$ cat src/rtl/mips_multicycle_control.sv
// Main control FSM for the multicycle MIPS datapath.
// Sequences fetch/decode/execute/mem/writeback and drives mux selects and enables.
module mips_multicycle_control (
  input  logic       clk,
  input  logic       reset_n,
  input  logic [5:0] opcode,
  input  logic       mem_ready,
  output logic       PCWrite,
  output logic       PCWriteCond,
  output logic       IorD,
  output logic       MemRead,
  output logic       MemWrite,
  output logic       IRWrite,
  output logic       MemtoReg,
  output logic       RegDst,
  output logic       RegWrite,
  output logic       ALUSrcA,
  output logic [1:0] ALUSrcB,
  output logic [1:0] PCSource,
  output logic [1:0] ALUOp,
  output logic       illegal_op,
  output logic [3:0] state_dbg
);

  localparam logic [5:0] OP_RTYPE = 6'b000000;
  localparam logic [5:0] OP_LW    = 6'b100011;
  localparam logic [5:0] OP_SW    = 6'b101011;
  localparam logic [5:0] OP_BEQ   = 6'b000100;
  localparam logic [5:0] OP_J     = 6'b000010;
  localparam logic [5:0] OP_ADDI  = 6'b001000;

  typedef enum logic [3:0] {
    S_FETCH  = 4'd0,
    S_DECODE = 4'd1,
    S_MEMADR = 4'd2,
    S_MEMRD  = 4'd3,
    S_MEMWB  = 4'd4,
    S_MEMWR  = 4'd5,
    S_EXEC   = 4'd6,
    S_RWB    = 4'd7,
    S_BEQ    = 4'd8,
    S_JUMP   = 4'd9,
    S_ADDIEX = 4'd10,
    S_ADDIWB = 4'd11,
    S_TRAP   = 4'd12
  } state_t;

  state_t r_state;
  state_t w_next;

  always_ff @(posedge clk or negedge reset_n) begin
    if (!reset_n) r_state <= S_FETCH;
    else          r_state <= w_next;
  end

  always_comb begin
    w_next = S_TRAP;
    case (r_state)
      S_FETCH:  w_next = mem_ready ? S_DECODE : S_FETCH;
      S_DECODE: begin
        unique case (1'b1)
          (opcode == OP_LW),
          (opcode == OP_SW):    w_next = S_MEMADR;
          (opcode == OP_RTYPE): w_next = S_EXEC;
          (opcode == OP_BEQ):   w_next = S_BEQ;
          (opcode == OP_J):     w_next = S_JUMP;
          (opcode == OP_ADDI):  w_next = S_ADDIEX;
          default:              w_next = S_TRAP;
        endcase
      end
      // a non-memory opcode here means IR was corrupted: trap
      S_MEMADR: begin
        if (opcode == OP_LW)      w_next = S_MEMRD;
        else if (opcode == OP_SW) w_next = S_MEMWR;
        else                      w_next = S_TRAP;
      end
      S_MEMRD:  w_next = mem_ready ? S_MEMWB : S_MEMRD;
      S_MEMWB:  w_next = S_FETCH;
      S_MEMWR:  w_next = mem_ready ? S_FETCH : S_MEMWR;
      S_EXEC:   w_next = S_RWB;
      S_RWB:    w_next = S_FETCH;
      S_BEQ:    w_next = S_FETCH;
      S_JUMP:   w_next = S_FETCH;
      S_ADDIEX: w_next = S_ADDIWB;
      S_ADDIWB: w_next = S_FETCH;
      S_TRAP:   w_next = S_TRAP;
      default:  w_next = S_TRAP;
    endcase
  end

  always_comb begin
    PCWrite     = 1'b0;
    PCWriteCond = 1'b0;
    IorD        = 1'b0;
    MemRead     = 1'b0;
    MemWrite    = 1'b0;
    IRWrite     = 1'b0;
    MemtoReg    = 1'b0;
    RegDst      = 1'b0;
    RegWrite    = 1'b0;
    ALUSrcA     = 1'b0;
    ALUSrcB     = 2'b00;
    PCSource    = 2'b00;
    ALUOp       = 2'b00;
    illegal_op  = 1'b0;
    state_dbg   = 4'd0;
    // reset gates every output so no write escapes mid-instruction
    if (reset_n) begin
      state_dbg = r_state;
      case (r_state)
        S_FETCH: begin
          MemRead = 1'b1;
          ALUSrcB = 2'b01;
          PCWrite = mem_ready;
          IRWrite = mem_ready;
        end
        S_DECODE: ALUSrcB = 2'b11;
        S_MEMADR, S_ADDIEX: begin
          ALUSrcA = 1'b1;
          ALUSrcB = 2'b10;
        end
        S_MEMRD: begin
          MemRead = 1'b1;
          IorD    = 1'b1;
        end
        S_MEMWB: begin
          MemtoReg = 1'b1;
          RegWrite = 1'b1;
        end
        S_MEMWR: begin
          MemWrite = 1'b1;
          IorD     = 1'b1;
        end
        S_EXEC: begin
          ALUSrcA = 1'b1;
          ALUOp   = 2'b10;
        end
        S_RWB: begin
          RegDst   = 1'b1;
          RegWrite = 1'b1;
        end
        S_BEQ: begin
          ALUSrcA     = 1'b1;
          ALUOp       = 2'b01;
          PCWriteCond = 1'b1;
          PCSource    = 2'b01;
        end
        S_JUMP: begin
          PCWrite  = 1'b1;
          PCSource = 2'b10;
        end
        S_ADDIWB: RegWrite = 1'b1;
        S_TRAP:   illegal_op = 1'b1;
        default: ;
      endcase
    end
  end

endmodule

$ cat config.mk
export PLATFORM = ihp-sg13g2
export DESIGN_NAME = mips_multicycle_control
export DESIGN_NICKNAME = d
export VERILOG_FILES = /design/src/rtl/mips_multicycle_control.sv
export SDC_FILE = /design/constraint.sdc
export NUM_CORES = 1
export LEC_CHECK = 0
export BUFFER_PORTS_ARGS = -buffer_cell sg13g2_buf_4
export CAP_MARGIN = 20
export CORE_AREA = 18 18 81 84
export CTS_CLUSTER_SIZE = 6
export DETAILED_ROUTE_END_ITERATION = 12
export DIE_AREA = 0 0 99 102
export PLACE_DENSITY = 0.57
export SLEW_MARGIN = 20
export SYNTH_ARGS = -nofsm -noshare
export SYNTH_HDL_FRONTEND = slang
export SYNTH_SLANG_ARGS = --single-unit
$ cat constraint.sdc
create_clock -name clk -period 1.7 [get_ports clk]
set_clock_uncertainty 0.15 [all_clocks]
set_input_delay 0.425 -clock clk [delete_from_list [all_inputs] [get_ports clk]]
set_output_delay 0.425 -clock clk [all_outputs]
set_load 0.02 [all_outputs]
==> results of run 1 <==
==> where the power goes <==
group / switching, mW / internal, mW / total [mW]
clock network: 0.0248 / 0.0344 / 0.0593
logic: 0.242 / 0.200 / 0.441
registers: 0.0379 / 0.170 / 0.208
total: 0.304 / 0.404 / 0.708
==> final timing paths <==
| path | from | endpoint | slack, ps | cells after the start |
|---|---|---|---|---|
| setup / recovery | reset_n | PCWrite | 100 | 5 |
| hold / removal | r_state[3] | r_state[0] | 320 | 2 |
| setup reg to reg | r_state[0] | r_state[0] | 570 | 5 |
| hold reg to reg | r_state[3] | r_state[0] | 320 | 2 |
| max in group asynchronous | reset_n | r_state[1] | 850 | 2 |
| min in group asynchronous | reset_n | r_state[3] | 530 | 2 |
==> cell usage in the layout (no fill, tap or decap), types with 3 or more instances in the layout <==
cell type,netlist,final
nor2_1,12,12
nand3_1,3,3
dfrbpq_1,4,4
nor3_1,9,9
nand2b_1,5,5
a21oi_1,10,10
inv_1,4,4
and3_1,3,3
nand2_1,4,4
o21ai_1,11,11
buf_2,3,3
buf_4,0,29
buf_1,2,10
or2_1,4,4
==> stage by stage <==
step | hold slack [ps] | cells
finish | 316 | 131
detailed placement | 291 | 128
global placement | 306 | 128
floorplan | 268 | 96
CTS | 300 | 131
global route | 331 | 131
==> area by class of cell <==
| cell class | count | area, um2 |
|---|---|---|
| fillers | 276 | 2480 |
| multi-input cells | 79 | 764 |
| repair buffers | 39 | 494 |
| flip-flops and latches | 4 | 196 |
| inverters | 6 | 50.8 |
| clock buffers | 3 | 27.2 |
==> logic make-up (layout without fill, tap and decap cells) <==
group	Yosys count	count (layout)
flip-flops	4	4
AND/OR/NAND/NOR	52	52
buffers and inverters	13	48
AO/OA/AOI/OAI	25	25
XOR/XNOR	2	2
==> metal layers <==
metal   share of wire [%]  GRT usage, %  routed length (um)  up-vias
Metal2                 57          11.3                1680      334
Metal5                  0             0                   0        -
Metal1                  -             -                   -      406
Metal3                 40          5.76                1160       27
Metal4                3.3             0                  96        0
==> worst register-to-register path, delay by kind of cell (launching register included) <==
family	cells	stage delay, ps
AO/OA/AOI/OAI	2	200
buffers and inverters	1	160
flip-flops	1	270
AND/OR/NAND/NOR	2	230
==> flow_summary.json, run 1 <==
{
  "drv_cap": 0,
  "synthXorXnorAreaFrac_pct": 2.59,
  "synth_mux_area_share_pct": 0,
  "drv_fanout": 0,
  "dieArea_um2": 10100,
  "drt-total-wl_um": 2940,
  "ys_seq_area_share_pct": 17.5,
  "syn-instance-count": 96,
  "numCtsBuffers": 3,
  "finalPower_mw": 0.708,
  "hold_violations": 0,
  "fp-row-count": 17,
  "grt_pass1_wl_um": 4590,
  "synth_area_um2": 1120,
  "wl_per_cell_um": 22.4,
  "chipWidth_um": 99,
  "critPathRequiredTime_ps": 1120,
  "fin_nets": 142,
  "ir_drop_mv": 3.32,
  "yosys.area.top_type": "dfrbpq_1",
  "synthesis.nets": 105,
  "finalCriticalPeriod_ps": 1600,
  "critical_path.max_fanout": 7,
  "hpwl_um": 2400,
  "antenna_found_initial": 0,
  "grt_max_degree": 9,
  "final_area_um2": 1530,
  "power_density_nw_per_um2": 463,
  "n_tap_cell": 0,
  "grt_pass1_vias": 748,
  "crit_top_cell": "buf_4",
  "yosysUniqueCellTypes": 30,
  "fin_ws_ps": 103,
  "gp_congestion": 0.470,
  "startpoint_type": "input port",
  "final_core_util_pct": 38.2,
  "cts_setup_buffers": 0,
  "ys_seq_elements": 4,
  "grt_usage_pct": 4.13,
  "synth-compound-area-share_pct": 21.2,
  "slew_headroom_pct": 92.2,
  "ys_warn_count": 1,
  "cts_buffer_depth": 2,
  "worstPathArrival_ps": 1020,
  "cts_tree": "done",
  "path_clk_slew_ps": 30,
  "numPortBuffers": 29,
  "grt_setup_unrepaired": "false",
  "dp_slack_ps": 101,
  "placed_area_um2": 1500,
  "num_antenna_cells": 0,
  "coreArea_um2": 4010,
  "synth_simple_gate_area_share_pct": 44.3,
  "via_per_inst": 5.85,
  "num_io_pins": 30,
  "hold_path_class": "flop to flop",
  "insertion_delay_ps": 140,
  "cts.sinks": 4,
  "post-route-period-util_pct": 93.9,
  "largest_reg_flops": 4,
  "synth_most_common_cell": "nor2_1",
  "drc": 0,
  "cts_hold_buf": 0,
  "cts.repair.resized": 0,
  "initial_core_util_pct": 28.0,
  "worstMarginPinSlew_ps": 195,
  "worstSetupPathType": "input port to output port",
  "cp_top_family": "simple AND/OR/NAND/NOR gates",
  "tns_ps": 0,
  "vias": 767,
  "yosys_most_used_dff": "dfrbpq_1",
  "top_regs": "r_state x4",
  "firstDrtPassIters": 4,
  "root_buffer": "buf_2",
  "fmax_ghz": 0.626,
  "leakagePower_nw": 162,
  "cts-htree-levels": 1,
  "die-height_um": 102,
  "crit_chain": "buf_4, nand3_1, nor3_2, or2_1, buf_4",
  "drive_gt1_share_pct": 29.8,
  "ant_nets": 0,
  "top_register": "r_state",
  "overflow": 0,
  "area_growth_pct": 36.6,
  "drt_iter0_drc": 57,
  "status": "finished clean",
  "finalSetupViolCount": 0,
  "slowest_delay_ps": 180,
  "netlist_top_cells_count": "12 x nor2_1, 11 x o21ai_1, 10 x a21oi_1",
  "synthTopCellsByArea": "dfrbpq_1 17%, o21ai_1 8.9%, a21oi_1 8.1%",
  "avgSynthCellArea_um2": 11.7,
  "synth.top_cell.area_share_pct": 17.5,
  "cp_slowest_cell": "nand3_1",
  "end_kind": "output port",
  "crit_buf_inv": 2,
  "slew_violations": 0,
  "synth_comb_area_leader": "simple AND/OR/NAND/NOR gates"
}
Power figures use the tool's default switching activity.
==> inputs of run 2 (changes only) <==
- PLACE_DENSITY: 0.57 -> 0.53
==> flow_summary.json, run 2 (synthesized netlist as in run 1, its figures left out) <==
{
  "area_growth_pct": 35.3,
  "cts_tree": "done",
  "firstDrtPassIters": 4,
  "finalCriticalPeriod_ps": 1580,
  "grt_pass1_wl_um": 4760,
  "overflow": 0,
  "hpwl_um": 2440,
  "cts_hold_buf": 0,
  "grt_usage_pct": 4.20,
  "end_kind": "output port",
  "numCtsBuffers": 3,
  "crit_chain": "buf_1, nand2b_2, nor3_1, o21ai_1, inv_1, buf_4",
  "drc": 0,
  "finalSetupViolCount": 0,
  "fmax_ghz": 0.631,
  "wl_metal2_um": 1760,
  "power_density_nw_per_um2": 462,
  "gp_congestion": 0.502,
  "die-height_um": 102,
  "slowest_delay_ps": 260,
  "fin_ws_ps": 116,
  "grt_setup_unrepaired": "false",
  "initial_core_util_pct": 28.0,
  "ir_drop_mv": 3.11,
  "layout.cells.non_filler": 129,
  "final_common_cell": "buf_4",
  "num_antenna_cells": 0,
  "use_metal2_pct": 11.2,
  "leakagePower_nw": 160,
  "dr_wl_metal4_um": 4,
  "final_area_um2": 1520,
  "n_tap_cell": 0,
  "dp_cells": 126,
  "tns_ps": 0,
  "cts.sinks": 4,
  "top_regs": "r_state x4",
  "whs_ps": 290,
  "dieArea_um2": 10100,
  "grt_pass1_vias": 767,
  "status": "finished clean",
  "grt_max_degree": 9,
  "reg2reg_slack_ps": 530,
  "crit_buf_inv": 3,
  "cts_setup_buffers": 0,
  "wl_metal3_um": 1110,
  "drv_cap": 0,
  "worstPathArrival_ps": 1010,
  "busiest_layer": "Metal2",
  "slew_headroom_pct": 90.4,
  "dp_slack_ps": 130,
  "placed_area_um2": 1490,
  "drt-total-wl_um": 2870,
  "fin_nets": 140,
  "nFillCells": 287,
  "chipWidth_um": 99,
  "drive_gt1_share_pct": 30.2,
  "root_buffer": "buf_2",
  "critical_path.max_fanout": 8,
  "startpoint_type": "flop",
  "fp-row-count": 17,
  "cp_top_family": "buffers and inverters",
  "hold_path_class": "flop to flop",
  "multi_input_area_um2": 764,
  "grt_use_metal4_pct": 0,
  "vias": 734,
  "via_per_inst": 5.69,
  "finalPower_mw": 0.700,
  "ant_nets": 0,
  "top_register": "r_state",
  "worstSetupPathType": "flop to output port",
  "coreArea_um2": 4010,
  "cts-htree-levels": 1,
  "cts_buffer_depth": 2,
  "numPortBuffers": 29,
  "final_core_util_pct": 37.8,
  "num_io_pins": 30,
  "grt_util_metal3_pct": 6.09,
  "worstMarginPinSlew_ps": 241,
  "slew_violations": 0,
  "hold_violations": 0,
  "drv_fanout": 0,
  "cp_slowest_cell": "dfrbpq_1",
  "critPathRequiredTime_ps": 1120,
  "post-route-period-util_pct": 93.2,
  "insertion_delay_ps": 130,
  "cts.repair.resized": 0,
  "antenna_found_initial": 0,
  "layout.cells.most_common_list": "29 x buf_4, 12 x nor2_1, 11 x o21ai_1",
  "register_area_um2": 196,
  "path_clk_slew_ps": 30,
  "largest_reg_flops": 4,
  "wl_per_cell_um": 22.3,
  "drt_iter0_drc": 40
}
==> run 2: final timing paths <==
check / cells past startpoint / to / from
worst min register to register: 2 / r_state[2] / r_state[2]
worst max-delay path: 6 / RegWrite / r_state[2]
worst max register to register: 5 / r_state[1] / r_state[1]
worst min-delay path: 2 / r_state[2] / r_state[2]
max in group asynchronous: 2 / r_state[3] / reset_n
min in group asynchronous: 2 / r_state[1] / reset_n
==> run 2: where the power goes <==
group | total, mW | internal (mW) | switching, mW
Sequential | 0.213 | 0.170 | 0.0431
Combinational | 0.431 | 0.198 | 0.233
Clock | 0.0563 | 0.0343 | 0.0218
Total | 0.700 | 0.402 | 0.298
==> run 2: worst register-to-register path, stage delays in order, from the launching register on <==
cell and delay, ps:
dfrbpq_1 260, buf_1 160, buf_1 130, nor4_1 160, a21oi_1 100, o21ai_1 90
==> run 2: area by class of cell <==
cell class / count / share of cell area [%]
inverters: 6 / 3.35
clock buffers: 3 / 1.79
repair buffers: 37 / 31.6
multi-input cells: 79 / 50.4
flip-flops and latches: 4 / 12.9
==> run 2: metal layers <==
layer / share of wire (%) / up-vias
Metal1: - / 404
Metal2: 61 / 328
Metal3: 39 / 2
Metal4: 0.14 / 0
Metal5: 0 / -
==> inputs of run 3 (changes only) <==
--- a/config.mk
+++ b/config.mk
@@ -9,4 +9,5 @@
 export CAP_MARGIN = 20
 export CORE_AREA = 18 18 81 84
+export CTS_CLUSTER_DIAMETER = 200
 export CTS_CLUSTER_SIZE = 6
 export DETAILED_ROUTE_END_ITERATION = 12
==> constraint.sdc (replaced) <==
create_clock -name clk -period 1.7 [get_ports clk]
set_clock_uncertainty 0.15 [all_clocks]
set_input_delay 0.17 -clock clk [delete_from_list [all_inputs] [get_ports clk]]
set_output_delay 0.17 -clock clk [all_outputs]
set_load 0.02 [all_outputs]
==> flow_summary.json, run 3 (synthesized netlist as in run 1, its figures left out) <==
{
  "numCtsBuffers": 3,
  "grt_max_degree": 9,
  "gp_congestion": 0.502,
  "vias": 716,
  "final_area_um2": 1520,
  "grt_pass1_wl_um": 4790,
  "hold_violations": 0,
  "root_buffer": "buf_2",
  "cts_buffer_depth": 2,
  "fin_nets": 140,
  "worstMarginPinSlew_ps": 206,
  "ant_nets": 0,
  "area_growth_pct": 35.4,
  "fp-row-count": 17,
  "cts-htree-levels": 1,
  "dieArea_um2": 10100,
  "slowest_delay_ps": 300,
  "grt_usage_pct": 4.27,
  "drt_iter0_drc": 47,
  "tns_ps": 0,
  "num_antenna_cells": 0,
  "power_density_nw_per_um2": 464,
  "cts.repair.resized": 0,
  "placed_area_um2": 1490,
  "fin_ws_ps": 301,
  "final_common_cell": "buf_4",
  "cts_setup_buffers": 0,
  "top_regs": "r_state x4",
  "antenna_found_initial": 0,
  "post-route-period-util_pct": 82.3,
  "startpoint_type": "flop",
  "wl_per_cell_um": 23.1,
  "via_per_inst": 5.55,
  "end_kind": "output port",
  "drv_cap": 0,
  "top_register": "r_state",
  "leakagePower_nw": 161,
  "status": "finished clean",
  "crit_chain": "buf_1, nand2_2, inv_1, and3_1, or2_1, buf_4",
  "register_area_um2": 196,
  "overflow": 0,
  "grt_setup_unrepaired": "false",
  "initial_core_util_pct": 28.0,
  "finalSetupViolCount": 0,
  "ir_drop_mv": 4.24,
  "multi_input_area_um2": 764,
  "largest_reg_flops": 4,
  "drv_fanout": 0,
  "hold_path_class": "input port to asynchronous set/reset pin",
  "drt-total-wl_um": 2980,
  "finalCriticalPeriod_ps": 1400,
  "numPortBuffers": 29,
  "hpwl_um": 2490,
  "dp_slack_ps": 446,
  "drive_gt1_share_pct": 31.0,
  "worstSetupPathType": "flop to output port",
  "cts_hold_buf": 0,
  "chipWidth_um": 99,
  "critical_path.max_fanout": 6,
  "coreArea_um2": 4010,
  "grt_pass1_vias": 747,
  "slew_violations": 0,
  "cp_slowest_cell": "dfrbpq_1",
  "slew_headroom_pct": 91.8,
  "n_tap_cell": 0,
  "path_clk_slew_ps": 40,
  "worstPathArrival_ps": 1080,
  "insertion_delay_ps": 140,
  "cts.sinks": 4,
  "layout.cells.most_common_list": "29 x buf_4, 12 x nor2_1, 11 x o21ai_1",
  "fmax_ghz": 0.715,
  "die-height_um": 102,
  "firstDrtPassIters": 3,
  "drc": 0,
  "cts_tree": "done",
  "nFillCells": 290,
  "critPathRequiredTime_ps": 1380,
  "num_io_pins": 30
}
[run 3: critical path, delay by kind of cell (launching register included)]
kind                   cells  cell delay (ps)
buffers and inverters      3              330
AND/OR/NAND/NOR            3              310
flip-flops                 1              300
[run 3: path summary, 6_finish.rpt]
kind,depth (start not counted),start,slack (ps),to
setup / recovery,6,r_state[0],300,PCWrite
hold / removal,1,reset_n,90,r_state[2]
setup reg to reg,5,r_state[2],600,r_state[0]
hold reg to reg,2,r_state[2],260,r_state[2]
max in group asynchronous,2,reset_n,1140,r_state[1]
min in group clk,4,opcode[3],170,r_state[2]
[run 3: layer usage]
layer   GRT usage, %  vias up  wire length, um
Metal5             0        -                0
Metal4             0        0                5
Metal3          6.09        2             1170
Metal2          11.5      314             1810
Metal1             -      400                -
[run 3: cell type report]
type	count	share of cell area, %
Clock buffer	3	1.79
Timing Repair Buffer	37	31.7
Multi-Input combinational cell	79	50.3
Inverter	6	3.35
Sequential cell	4	12.9
[run 3: metrics by stage]
| stage | power [mW] | hold slack (ps) | util (%) | instances |
|---|---|---|---|---|
| floorplan | 0.532 | 117 | - | 96 |
| CTS | 0.710 | 92.3 | 37.9 | 129 |
| global placement | 0.652 | 241 | 37.2 | 126 |
| global route | 0.763 | 95.4 | 37.9 | 129 |
| detailed placement | 0.647 | 239 | 37.2 | 126 |
| finish | 0.705 | 90.5 | 37.9 | 129 |
[run 3: report_power, final]
group,switching [mW],total (mW),internal (mW)
logic,0.238,0.437,0.199
clock network,0.0256,0.0602,0.0344
registers,0.0376,0.207,0.170
